This run uses the IHP SG13G2 PDK with a modified .lib file. The gates' delay, capacitance and power values were changed, so the results differ from those of the original IHP SG13G2. The other PDK files (.lef, .gds, wire RC) are unchanged.

`src/rtl/i2s_tx2.sv`:
```
// Two-channel I2S serialiser: one stereo pair per 64-bit frame, MSB first,
// ws/sd driven from the falling edge of sck so a rising-edge receiver samples stable data.
//
// Handshake: a pair transfers on the falling sck edge where in_valid and in_ready are
// both high; in_ready is simply "holding register empty" and never depends on in_valid.
module i2s_tx2 #(
   parameter int N = 32
) (
   input  logic         sck,
   input  logic         nrst,
   input  logic         en,
   input  logic         in_valid,
   output logic         in_ready,
   input  logic [N-1:0] in_chan0,
   input  logic [N-1:0] in_chan1,
   output logic         ws,
   output logic         sd,
   output logic [7:0]   underruns
);

   localparam int PAD = 32 - N;
   localparam logic [5:0] LAST_BIT = 6'd63;
   localparam logic [5:0] WS_RISE  = 6'd31;

   logic [N-1:0] hold_chan0;
   logic [N-1:0] hold_chan1;
   logic         hold_full;
   logic         hold_full_nxt;
   logic [5:0]   cnt;
   logic [5:0]   cnt_nxt;
   logic [63:0]  shreg;
   logic [63:0]  shreg_nxt;
   logic [31:0]  slot0;
   logic [31:0]  slot1;
   logic         accept;
   logic         ws_nxt;
   logic         sd_nxt;
   logic [7:0]   underruns_nxt;

   assign in_ready = !hold_full;
   assign accept   = in_valid && in_ready;

   // Samples narrower than the 32-bit slot are left-justified, pad bits trail the LSB.
   assign slot0 = 32'(hold_chan0) << PAD;
   assign slot1 = 32'(hold_chan1) << PAD;

   always_comb begin
      cnt_nxt       = cnt;
      shreg_nxt     = shreg;
      hold_full_nxt = hold_full;
      underruns_nxt = underruns;
      ws_nxt        = 1'b0;
      sd_nxt        = 1'b0;

      if (cnt != LAST_BIT) begin
         cnt_nxt   = cnt + 6'd1;
         shreg_nxt = {shreg[62:0], 1'b0};
      end else if (en) begin
         cnt_nxt = 6'd0;
         if (hold_full) begin
            shreg_nxt     = {slot0, slot1};
            hold_full_nxt = 1'b0;
         end else begin
            shreg_nxt = '0;
            if (underruns != 8'hFF) begin
               underruns_nxt = underruns + 8'd1;
            end
         end
      end else begin
         shreg_nxt = '0;
      end

      // An accept on the load edge only happens when the register was already empty,
      // so it never collides with the clear above.
      if (accept) begin
         hold_full_nxt = 1'b1;
      end

      // ws leads each slot's MSB by one bit period; idle (cnt stays 63) gives ws=0, sd=0.
      sd_nxt = shreg_nxt[63];
      ws_nxt = (cnt_nxt >= WS_RISE) && (cnt_nxt != LAST_BIT);
   end

   always_ff @(negedge sck or negedge nrst) begin
      if (!nrst) begin
         cnt        <= LAST_BIT;
         shreg      <= '0;
         ws         <= 1'b0;
         sd         <= 1'b0;
         hold_full  <= 1'b0;
         hold_chan0 <= '0;
         hold_chan1 <= '0;
         underruns  <= '0;
      end else begin
         cnt       <= cnt_nxt;
         shreg     <= shreg_nxt;
         ws        <= ws_nxt;
         sd        <= sd_nxt;
         hold_full <= hold_full_nxt;
         underruns <= underruns_nxt;
         if (accept) begin
            hold_chan0 <= in_chan0;
            hold_chan1 <= in_chan1;
         end
      end
   end

endmodule
```
`config.mk`:
```
export PLATFORM = ihp-sg13g2
export DESIGN_NAME = i2s_tx2
export DESIGN_NICKNAME = d
export VERILOG_FILES = /design/src/rtl/i2s_tx2.sv
export SDC_FILE = /design/constraint.sdc
export NUM_CORES = 1
export LEC_CHECK = 0
export BUFFER_PORTS_ARGS = -buffer_cell sg13g2_buf_1
export CAP_MARGIN = 0
export CORE_UTILIZATION = 30
export DETAILED_ROUTE_END_ITERATION = 8
export HOLD_SLACK_MARGIN = 0.02
export LIB_FILES = /design/modified/sg13g2_stdcell_typ_1p20V_25C.lib
export SYNTH_ARGS = -nofsm -noshare
export SYNTH_HDL_FRONTEND = slang
export SYNTH_SLANG_ARGS = --single-unit
```
`constraint.sdc`:
```
create_clock -name sck -period 1.1 [get_ports sck]
set_input_delay 0.22 -clock sck [delete_from_list [all_inputs] [get_ports sck]]
set_output_delay 0.22 -clock sck [all_outputs]
set_load 0.01 [all_outputs]
```
`ihp-sg13g2_excerpts/config.mk`:
```
# Excerpt of ihp-sg13g2/config.mk
# The design's config.mk overrides what is set with ?=.
export DONT_USE_CELLS += \
sg13g2_lgcp_1 \
sg13g2_sighold \
sg13g2_slgcp_1 \
sg13g2_dfrbp_2
export IO_PLACER_V ?= Metal2
export IO_PLACER_H ?= Metal3
export CORE_MARGIN ?= 17.5
export PLACE_DENSITY ?= 0.65
export MIN_ROUTING_LAYER    ?= Metal2
export MAX_ROUTING_LAYER    ?= Metal5
```
`ihp-sg13g2_excerpts/tech.lef`:
```
# Excerpt of ihp-sg13g2/lef/sg13g2_tech.lef
LAYER Metal2
  TYPE ROUTING ;
  DIRECTION VERTICAL ;
  PITCH 0.48 ;
  WIDTH 0.20 ;
END Metal2
LAYER Metal3
  TYPE ROUTING ;
  DIRECTION HORIZONTAL ;
  PITCH 0.42 ;
  WIDTH 0.20 ;
END Metal3
LAYER Metal4
  TYPE ROUTING ;
  DIRECTION VERTICAL ;
  PITCH 0.48 ;
  WIDTH 0.20 ;
END Metal4
LAYER Metal5
  TYPE ROUTING ;
  DIRECTION HORIZONTAL ;
  PITCH 0.42 ;
  WIDTH 0.20 ;
END Metal5
# Excerpt of ihp-sg13g2/lef/sg13g2_stdcell.lef
SITE CoreSite
  CLASS CORE ;
  SIZE 0.48 BY 3.78 ;
END CoreSite
```
`ihp-sg13g2_excerpts/setRC.tcl`:
```
# Excerpt of ihp-sg13g2/setRC.tcl
# kohm/um and pF/um, for estimates until the routed wires are extracted.
set_layer_rc -layer Metal2 -resistance 2.53519E-03 -capacitance 1.69121E-04
set_layer_rc -layer Metal3 -resistance 1.54329E-03 -capacitance 1.82832E-04
set_layer_rc -layer Metal4 -resistance 6.31424E-04 -capacitance 1.66454E-04
set_layer_rc -layer Metal5 -resistance 6.84051E-04 -capacitance 8.57431E-05
set_wire_rc -signal -resistance 2.07259E-03 -capacitance 1.73072E-04
set_wire_rc -clock -resistance 2.48603E-03 -capacitance 1.44812E-04
```
`ihp-sg13g2_excerpts/modified/cells.lib`:
```
/* Modified .lib (not the original IHP SG13G2 values) */
/* Excerpt of the modified library that the flow read. It holds, for a selection of cell families,
   the type with the most total area after synthesis. The tables are samples, cut to their first
   index points. Everything else is left out. */
/* /design/modified/sg13g2_stdcell_typ_1p20V_25C.lib (modified) */
library (sg13g2_stdcell_typ_1p20V_25C) {
  delay_model : table_lookup;
  capacitive_load_unit (1,pf);
  leakage_power_unit : "1pW";
  time_unit : "1ns";
  voltage_unit : "1V";
  nom_voltage : 1.2;
  power_lut_template (POWER_7x7ds1) {
    variable_1 : input_transition_time;
    variable_2 : total_output_net_capacitance;
  }
  lu_table_template (TIMING_DELAY_7x7ds1) {
    variable_1 : input_net_transition;
    variable_2 : total_output_net_capacitance;
  }
  power_lut_template (passive_POWER_7x1ds1) {
    variable_1 : input_transition_time;
  }
  cell (sg13g2_a21oi_1) {
    area : 9.072;
    cell_leakage_power : 286.192;
    pin (Y) {
      direction : "output";
      function : "!((A1*A2)+B1)";
      max_capacitance : 0.3;
      timing () {
        related_pin : "A1";
        timing_sense : negative_unate;
        timing_type : combinational;
        cell_rise (TIMING_DELAY_7x7ds1) {
          index_1 ("0.0186, 0.0966");
          index_2 ("0.001, 0.0234, 0.039");
          values ( \
            "0.0370591, 0.141175, 0.212301", \
            "0.0573918, 0.166818, 0.238279" \
          );
        }
      }
    }
    pin (A1) {
      direction : "input";
      capacitance : 0.00298378;
      rise_capacitance : 0.00295606;
      fall_capacitance : 0.0030115;
    }
    pin (A2) {
      direction : "input";
      capacitance : 0.003019;
      rise_capacitance : 0.00306486;
      fall_capacitance : 0.00297313;
    }
    pin (B1) {
      direction : "input";
      capacitance : 0.00284951;
      rise_capacitance : 0.00291931;
      fall_capacitance : 0.00277971;
    }
  }
  cell (sg13g2_and4_1) {
    area : 14.5152;
    cell_leakage_power : 335.719;
    pin (X) {
      direction : "output";
      function : "(A*B*C*D)";
      max_capacitance : 0.3;
      timing () {
        related_pin : "A";
        timing_sense : positive_unate;
        timing_type : combinational;
        cell_rise (TIMING_DELAY_7x7ds1) {
          index_1 ("0.0186, 0.0966");
          index_2 ("0.001, 0.0234");
          values ( \
            "0.114921, 0.198617", \
            "0.145299, 0.229687" \
          );
        }
      }
    }
    pin (A) {
      direction : "input";
      capacitance : 0.00255935;
      rise_capacitance : 0.00254491;
      fall_capacitance : 0.00257379;
    }
    pin (B) {
      direction : "input";
      capacitance : 0.00269545;
      rise_capacitance : 0.00273268;
      fall_capacitance : 0.00265821;
    }
    pin (C) {
      direction : "input";
      capacitance : 0.00269049;
      rise_capacitance : 0.00273777;
      fall_capacitance : 0.0026432;
    }
    pin (D) {
      direction : "input";
      capacitance : 0.00269908;
      rise_capacitance : 0.00275656;
      fall_capacitance : 0.00264159;
    }
  }
  cell (sg13g2_buf_1) {
    area : 7.2576;
    cell_leakage_power : 223.944;
    pin (X) {
      direction : "output";
      function : "A";
      max_capacitance : 0.3;
      timing () {
        related_pin : "A";
        timing_sense : positive_unate;
        timing_type : combinational;
        cell_rise (TIMING_DELAY_7x7ds1) {
          index_1 ("0.0186, 0.0966, 0.174");
          index_2 ("0.001, 0.0234, 0.039");
          values ( \
            "0.0442338, 0.10263, 0.141413", \
            "0.0738471, 0.132813, 0.171659", \
            "0.0923713, 0.151993, 0.190765" \
          );
        }
      }
    }
    pin (A) {
      direction : "input";
      capacitance : 0.00239919;
      rise_capacitance : 0.00243029;
      fall_capacitance : 0.00236809;
    }
  }
  cell (sg13g2_dfrbpq_1) {
    area : 48.9888;
    cell_leakage_power : 1194.61;
    pin (Q) {
      direction : "output";
      function : "IQ";
      max_capacitance : 0.3;
      timing () {
        related_pin : "CLK";
        timing_sense : non_unate;
        timing_type : rising_edge;
        cell_rise (TIMING_DELAY_7x7ds1) {
          index_1 ("0.0186, 0.0966");
          index_2 ("0.001, 0.0234, 0.039");
          values ( \
            "0.146933, 0.208263, 0.24898", \
            "0.18225, 0.24412, 0.284946" \
          );
        }
      }
    }
    pin (CLK) {
      direction : "input";
      capacitance : 0.00224344;
      rise_capacitance : 0.00240517;
      fall_capacitance : 0.00205475;
      internal_power () {
        rise_power (passive_POWER_7x1ds1) {
          index_1 ("0.0186, 0.0966");
          values ( \
            "0.0086165, 0.00831519" \
          );
        }
      }
    }
    pin (D) {
      direction : "input";
      capacitance : 0.00114989;
      rise_capacitance : 0.00114172;
      fall_capacitance : 0.00115807;
    }
    pin (RESET_B) {
      direction : "input";
      capacitance : 0.00412019;
      rise_capacitance : 0.00412824;
      fall_capacitance : 0.00411349;
    }
    ff (IQ,IQN) {
      clear : "RESET_B'";
      clocked_on : "CLK";
      next_state : "D";
    }
  }
  cell (sg13g2_inv_1) {
    area : 5.4432;
    cell_leakage_power : 101.435;
    pin (Y) {
      direction : "output";
      function : "!(A)";
      max_capacitance : 0.3;
      timing () {
        related_pin : "A";
        timing_sense : negative_unate;
        timing_type : combinational;
        cell_rise (TIMING_DELAY_7x7ds1) {
          index_1 ("0.0186, 0.0966");
          index_2 ("0.001, 0.0234, 0.039");
          values ( \
            "0.0172743, 0.0713134, 0.107635", \
            "0.0334601, 0.106998, 0.144767" \
          );
        }
      }
    }
    pin (A) {
      direction : "input";
      capacitance : 0.00289612;
      rise_capacitance : 0.00294839;
      fall_capacitance : 0.00284387;
    }
  }
  cell (sg13g2_mux2_1) {
    area : 18.144;
    cell_leakage_power : 374.435;
    pin (X) {
      direction : "output";
      function : "(!S*A0)+(S*A1)";
      max_capacitance : 0.3;
      timing () {
        related_pin : "A0";
        timing_sense : positive_unate;
        timing_type : combinational;
        cell_rise (TIMING_DELAY_7x7ds1) {
          index_1 ("0.0186, 0.0966, 0.174");
          index_2 ("0.001, 0.0234, 0.039");
          values ( \
            "0.049768, 0.0942547, 0.122218", \
            "0.0721395, 0.116836, 0.14486", \
            "0.0873632, 0.132622, 0.160736" \
          );
        }
      }
      internal_power () {
        related_pin : "S";
        rise_power (POWER_7x7ds1) {
          index_1 ("0.0186, 0.0966, 0.174");
          index_2 ("0.001, 0.0234, 0.039");
          values ( \
            "0.00698911, 0.00728217, 0.00730335", \
            "0.00691878, 0.00719698, 0.00724195", \
            "0.00689476, 0.00711844, 0.00716587" \
          );
        }
      }
    }
    pin (A0) {
      direction : "input";
      capacitance : 0.00255811;
      rise_capacitance : 0.00259717;
      fall_capacitance : 0.00251903;
    }
    pin (A1) {
      direction : "input";
      capacitance : 0.00265384;
      rise_capacitance : 0.00269275;
      fall_capacitance : 0.00261493;
    }
    pin (S) {
      direction : "input";
      capacitance : 0.00464629;
      rise_capacitance : 0.00468886;
      fall_capacitance : 0.00460371;
    }
  }
  cell (sg13g2_nand2_1) {
    area : 7.2576;
    cell_leakage_power : 198.239;
    pin (Y) {
      direction : "output";
      function : "!(A*B)";
      max_capacitance : 0.3;
      timing () {
        related_pin : "A";
        timing_sense : negative_unate;
        timing_type : combinational;
        cell_rise (TIMING_DELAY_7x7ds1) {
          index_1 ("0.0186, 0.0966, 0.174");
          index_2 ("0.001, 0.0234, 0.039");
          values ( \
            "0.0168113, 0.0642766, 0.096271", \
            "0.0323421, 0.0958396, 0.128975", \
            "0.0400927, 0.120848, 0.157941" \
          );
        }
      }
      internal_power () {
        related_pin : "B";
        rise_power (POWER_7x7ds1) {
          index_1 ("0.0186, 0.0966, 0.174");
          index_2 ("0.001, 0.0234, 0.039");
          values ( \
            "0.00132352, 0.00142363, 0.00140688", \
            "0.00122002, 0.00133127, 0.00133479", \
            "0.00129895, 0.00128942, 0.0013146" \
          );
        }
      }
    }
    pin (A) {
      direction : "input";
      capacitance : 0.00300137;
      rise_capacitance : 0.00304475;
      fall_capacitance : 0.00295799;
    }
    pin (B) {
      direction : "input";
      capacitance : 0.00309724;
      rise_capacitance : 0.00321987;
      fall_capacitance : 0.00297461;
    }
  }
  cell (sg13g2_nor2_1) {
    area : 7.2576;
    cell_leakage_power : 118.581;
    pin (Y) {
      direction : "output";
      function : "!(A+B)";
      max_capacitance : 0.3;
      timing () {
        related_pin : "A";
        timing_sense : negative_unate;
        timing_type : combinational;
        cell_rise (TIMING_DELAY_7x7ds1) {
          index_1 ("0.0186, 0.0966, 0.174");
          index_2 ("0.001, 0.0234");
          values ( \
            "0.0264272, 0.108938", \
            "0.0413347, 0.128545", \
            "0.0494348, 0.145653" \
          );
        }
      }
    }
    pin (A) {
      direction : "input";
      capacitance : 0.0026758;
      rise_capacitance : 0.00265072;
      fall_capacitance : 0.00270088;
    }
    pin (B) {
      direction : "input";
      capacitance : 0.00256877;
      rise_capacitance : 0.00263364;
      fall_capacitance : 0.0025039;
    }
  }
  cell (sg13g2_o21ai_1) {
    area : 9.072;
    cell_leakage_power : 230.485;
    pin (Y) {
      direction : "output";
      function : "!((A1+A2)*B1)";
      max_capacitance : 0.3;
      timing () {
        related_pin : "A1";
        timing_sense : negative_unate;
        timing_type : combinational;
        cell_rise (TIMING_DELAY_7x7ds1) {
          index_1 ("0.0186, 0.0966, 0.174");
          index_2 ("0.001, 0.0234, 0.039");
          values ( \
            "0.0554784, 0.18561, 0.274717", \
            "0.0791391, 0.212507, 0.301848", \
            "0.0945237, 0.235525, 0.325193" \
          );
        }
      }
    }
    pin (A1) {
      direction : "input";
      capacitance : 0.00323669;
      rise_capacitance : 0.00332561;
      fall_capacitance : 0.00314776;
    }
    pin (A2) {
      direction : "input";
      capacitance : 0.00320698;
      rise_capacitance : 0.00338644;
      fall_capacitance : 0.00302751;
    }
    pin (B1) {
      direction : "input";
      capacitance : 0.00308124;
      rise_capacitance : 0.00316764;
      fall_capacitance : 0.00299485;
    }
  }
  cell (sg13g2_or4_1) {
    area : 14.5152;
    cell_leakage_power : 219.673;
    pin (X) {
      direction : "output";
      function : "(A+B+C+D)";
      max_capacitance : 0.3;
      timing () {
        related_pin : "A";
        timing_sense : positive_unate;
        timing_type : combinational;
        cell_rise (TIMING_DELAY_7x7ds1) {
          index_1 ("0.0186, 0.0966");
          index_2 ("0.001, 0.0234, 0.039");
          values ( \
            "0.05404, 0.109753, 0.145101", \
            "0.088504, 0.144094, 0.179454" \
          );
        }
      }
    }
    pin (A) {
      direction : "input";
      capacitance : 0.00181149;
      rise_capacitance : 0.00182071;
      fall_capacitance : 0.00180228;
    }
    pin (B) {
      direction : "input";
      capacitance : 0.001748;
      rise_capacitance : 0.00177257;
      fall_capacitance : 0.00172344;
    }
    pin (C) {
      direction : "input";
      capacitance : 0.00172507;
      rise_capacitance : 0.00176076;
      fall_capacitance : 0.00168939;
    }
    pin (D) {
      direction : "input";
      capacitance : 0.0016676;
      rise_capacitance : 0.0017406;
      fall_capacitance : 0.00159461;
    }
  }
  cell (sg13g2_xnor2_1) {
    area : 14.5152;
    cell_leakage_power : 416.801;
    pin (Y) {
      direction : "output";
      function : "!(A^B)";
      max_capacitance : 0.3;
      timing () {
        related_pin : "A";
        timing_sense : non_unate;
        timing_type : combinational;
        cell_rise (TIMING_DELAY_7x7ds1) {
          index_1 ("0.0186, 0.0966, 0.174");
          index_2 ("0.001, 0.0234");
          values ( \
            "0.0533082, 0.182687", \
            "0.080299, 0.214211", \
            "0.0970663, 0.24144" \
          );
        }
      }
    }
    pin (A) {
      direction : "input";
      capacitance : 0.00550935;
      rise_capacitance : 0.00554188;
      fall_capacitance : 0.00547683;
    }
    pin (B) {
      direction : "input";
      capacitance : 0.00498654;
      rise_capacitance : 0.00500742;
      fall_capacitance : 0.00496567;
    }
  }
}
```
The following results are with the modified .lib, not the original.
# Cells and area after synthesis, for the excerpt's cell types
[synth_cells_by_type]
columns = ["cell_type", "n", "total_area_um2"]
rows = [
  ["dfrbpq_1", 144, 7054.4],
  ["mux2_1", 70, 1270.1],
  ["nand2_1", 132, 958.0],
  ["o21ai_1", 68, 616.9],
  ["buf_1", 19, 137.9],
  ["and4_1", 3, 43.5],
  ["nor2_1", 6, 43.5],
  ["a21oi_1", 3, 27.2],
  ["inv_1", 4, 21.8],
  ["or4_1", 1, 14.5],
  ["xnor2_1", 1, 14.5],
  ["other types (14)", 39, 419.1],
  ["all cells", 490, 10621.5],
]

The following results are with the modified .lib, not the original.
==> metrics.log <==
INFO  metric timing.rr.start = cnt[0]$_DFF_NN1_
INFO  metric drive_above_1_share = 22.2%
INFO  metric stdcell_count = 848
INFO  metric critPathMaxFanout = 2
INFO  metric floorplan.die_area = 49800 sq um
INFO  metric run_status = complete, but fails checks
INFO  metric drcViolationCount = 0
INFO  metric dp_hpwl = 13200 microns
INFO  metric maxSlewHeadroom = 93.0%
INFO  metric wire_length_of_the_first_global_routing_pass = 30100 microns
INFO  metric final_max_slew_viol_count = 0
INFO  metric layout.cells.most_common = sg13g2_inv_1
INFO  metric clock_tree.root_cell = sg13g2_buf_8
INFO  metric p_int = 11.6 mW
INFO  metric setup-violations-final = 18
INFO  metric ant_nets = 0
INFO  metric drv_fanout = 1
INFO  metric failed_checks = fanout limit, setup timing
INFO  metric routed_via_density = 5.14
INFO  metric r2r-end = underruns[6]$_DFFE_NN0P_
INFO  metric maxcap_viol_count = 0
INFO  metric inserted_diodes = 0
INFO  metric cp_launch_point = hold_full$_DFFE_NN0P_
INFO  metric timing.critical_path.depth = 2
INFO  metric fraction_of_power_spent_switching_nets = 27.4%
INFO  metric crit_path_end_kind = output port
INFO  metric wire_per_inst = 22.9 microns
INFO  metric core_util_final = 42.8%
INFO  metric final-hold-violation-count = 0
INFO  metric wl = 19400 microns
INFO  metric drt-initial-drc-count = 229
INFO  metric crit_path_cell_trace = inv_4 -> buf_8
INFO  metric rr_worst_depth = 5
INFO  metric hold_ws = 0.227 ns
INFO  metric worst_reg2reg_setup_slack = 0.13 ns
INFO  metric fin_worst_skew = 0.0265 ns
INFO  metric detail_route.first_pass.iterations = 4
INFO  metric port-buffer-count = 78
INFO  metric worst_path_largest_cell_delay = 0.18 ns
INFO  metric rows = 49
INFO  metric total_leakage_power = 2170 nW
INFO  metric hp-class = flop to flop
INFO  metric synthToLayoutAreaGrowth = 40.2%
INFO  metric die_height = 223 microns
INFO  metric critPathKind = flop to output port
INFO  metric netlist-cell-type-count = 25
INFO  metric worstPathBufferInverterCount = 2
INFO  metric clock_tree_from_tritoncts = done
INFO  metric clkSinkCount = 144
INFO  metric cpMaxStageDelayCell = sg13g2_dfrbpq_2
INFO  metric via_count_of_the_first_global_routing_pass = 4604
INFO  metric power_density = 1070 nW/um^2
INFO  metric seq_power_share = 52.8%
INFO  metric synth_sequential_area_ratio = 66.4%
INFO  metric placeableCoreArea = 34800 sq um
INFO  metric cell_count_after_synthesis = 490
INFO  metric clk_transition_reported_paths = 0.02 ns
INFO  metric grt_antenna_before_repair = 0
INFO  metric report.power.total = 16.0 mW
INFO  metric share_clk_of_total_power = 34.2%
INFO  metric postSynthNetCount = 558
INFO  metric worst_vdd_rail_ir_drop = 46.6 mV
INFO  metric postLayoutSetupSlackWorst = -0.275 ns
INFO  metric combinational_fraction_of_design_power = 13.0%
INFO  metric critical_path.startpoint_type = flop
INFO  metric clock_latency_late_sink = 0.36 ns
INFO  metric cts_htree_levels = 5
INFO  metric num_vias = 4362
INFO  metric worst_setup_path_endpoint = in_ready
INFO  metric tapcell.inserted = 0
INFO  metric final_nets = 902
INFO  metric worst-endpoint-arrival = 1.16 ns
INFO  metric yosysWarningCount = 1
INFO  metric initial_utilization = 30.6%
INFO  metric post_synth_instance_area = 10600 sq um
INFO  metric grt_max_degree = 17
INFO  metric fin_setup_tns = -2.83 ns
INFO  metric post_synth.cell_area_avg = 21.7 sq um
INFO  metric required = 0.88 ns
INFO  metric crit_family = flip-flops
INFO  metric worst_pin_slew = 0.176 ns
INFO  metric most_frequent_cells_in_the_layout = 162 x sg13g2_inv_1, 143 x sg13g2_dfrbpq_1, 115 x sg13g2_buf_1
INFO  metric globalRouteOverflowTotal = 0
INFO  metric numCtsBuffers = 49
INFO  metric p_sw = 4.38 mW
INFO  metric ys_ff_latch = 144
INFO  metric clock_path_buffers = 3
INFO  metric rsz0062_at_grt = yes
INFO  metric die_w = 223 microns
INFO  metric routabilityCongestion = 0.497
INFO  metric global_route.usage.total = 5.30%
INFO  metric placed_insts = 635
INFO  metric ios = 79
==> how the worst min path moves through the flow <==
stage                         from                  end  slack (ns)  cells past startpoint
6_report       shreg[23]$_DFF_NN0_  shreg[24]$_DFF_NN0_        0.23                      2
5_1_grt        shreg[23]$_DFF_NN0_  shreg[24]$_DFF_NN0_        0.15                      2
4_1_cts        shreg[61]$_DFF_NN0_  shreg[62]$_DFF_NN0_        0.23                      2
3_5_place_dp   shreg[27]$_DFF_NN0_  shreg[28]$_DFF_NN0_        0.23                      2
3_3_place_gp   shreg[45]$_DFF_NN0_  shreg[46]$_DFF_NN0_        0.23                      2
2_1_floorplan  shreg[11]$_DFF_NN0_  shreg[12]$_DFF_NN0_        0.22                      2
==> metal layers <==
layer	track usage (%)	wire length, microns	vias to the layer above
Metal1	-	-	2473
Metal2	13.7	11200	1853
Metal3	8.05	8050	36
Metal4	0	186	0
Metal5	0	0	-
==> worst reg2reg max path, stage delays in order, from the launching register on <==
cell	delay, ns
sg13g2_dfrbpq_1	0.18
sg13g2_or4_1	0.24
sg13g2_nor4_2	0.13
sg13g2_buf_8	0.10
sg13g2_nand4_1	0.10
sg13g2_mux2_1	0.10
==> flip-flops by register name, indices dropped and copies added (netlist names) <==
| name | count |
|---|---|
| shreg | 63 |
| sd | 1 |
| hold_full | 1 |
| ws | 1 |
| hold_chan0 | 32 |
| hold_chan1 | 32 |
| underruns | 8 |
| cnt | 6 |
==> area by class of cell <==
cell class	instances	area (sq um)
fill	2067	19900
sequential	144	7060
multi-input combinational	309	3500
timing repair buffer	183	1940
clock buffer	49	1500
clock inverter	160	871
inverter	3	21.8
==> cell usage after synthesis (all sizes together) <==
| master | n | share of area (%) |
|---|---|---|
| nor4 | 1 | 0.20 |
| inv | 4 | 0.20 |
| nor2b | 4 | 0.34 |
| or2 | 1 | 0.10 |
| and2 | 2 | 0.17 |
| a21oi | 3 | 0.26 |
| mux2 | 71 | 12 |
| nand4 | 4 | 0.41 |
| xor2 | 1 | 0.14 |
| o21ai | 68 | 5.8 |
| dfrbpq | 144 | 66 |
| nand3 | 3 | 0.26 |
| and4 | 3 | 0.41 |
| buf | 33 | 2.7 |
| or4 | 1 | 0.14 |
| a21o | 2 | 0.24 |
| nand2 | 132 | 9.0 |
| xnor2 | 1 | 0.14 |
| nor2 | 6 | 0.41 |
| nand2b | 2 | 0.17 |
| nor3 | 4 | 0.34 |
==> logic make-up (layout without fill, tap and decap cells) <==
family / Yosys count / in the layout / share of synthesized area [%]
compound gates: 73 / 73 / 6.30
flops: 144 / 144 / 66.4
mux: 71 / 71 / 12.1
buf+inv: 37 / 395 / 2.89
xor+xnor: 2 / 2 / 0.273
simple gates: 163 / 163 / 12.0
==> metrics by stage <==
| step | area, sq um | setup slack [ns] |
|---|---|---|
| finish | 14900 | -0.275 |
| floorplan | 11200 | -0.234 |
| detailed placement | 12400 | -0.376 |
| CTS | 14900 | -0.306 |
| global placement | 12400 | -0.374 |
| global route | 14900 | -0.345 |
==> timing repair <==
| item | 4_1_cts | 5_1_grt |
|---|---|---|
| resized for setup | 18 | 3 |
| setup buffers | 3 | 3 |
| hold buffers | 0 | 0 |
| setup endpoints to repair | 42 | 22 |
==> power by group through the flow <==
stage | Sequential, mW | Combinational, mW | Clock (mW)
6_report | 8.44 | 2.08 | 5.48
5_1_grt | 8.61 | 2.36 | 6.07
4_1_cts | 8.48 | 2.11 | 5.52
3_3_place_gp | 8.43 | 1.94 | 0.455
3_5_place_dp | 8.48 | 2.03 | 0.455
2_1_floorplan | 8.24 | 1.51 | 0.455
(Power assumes the default switching activity.)
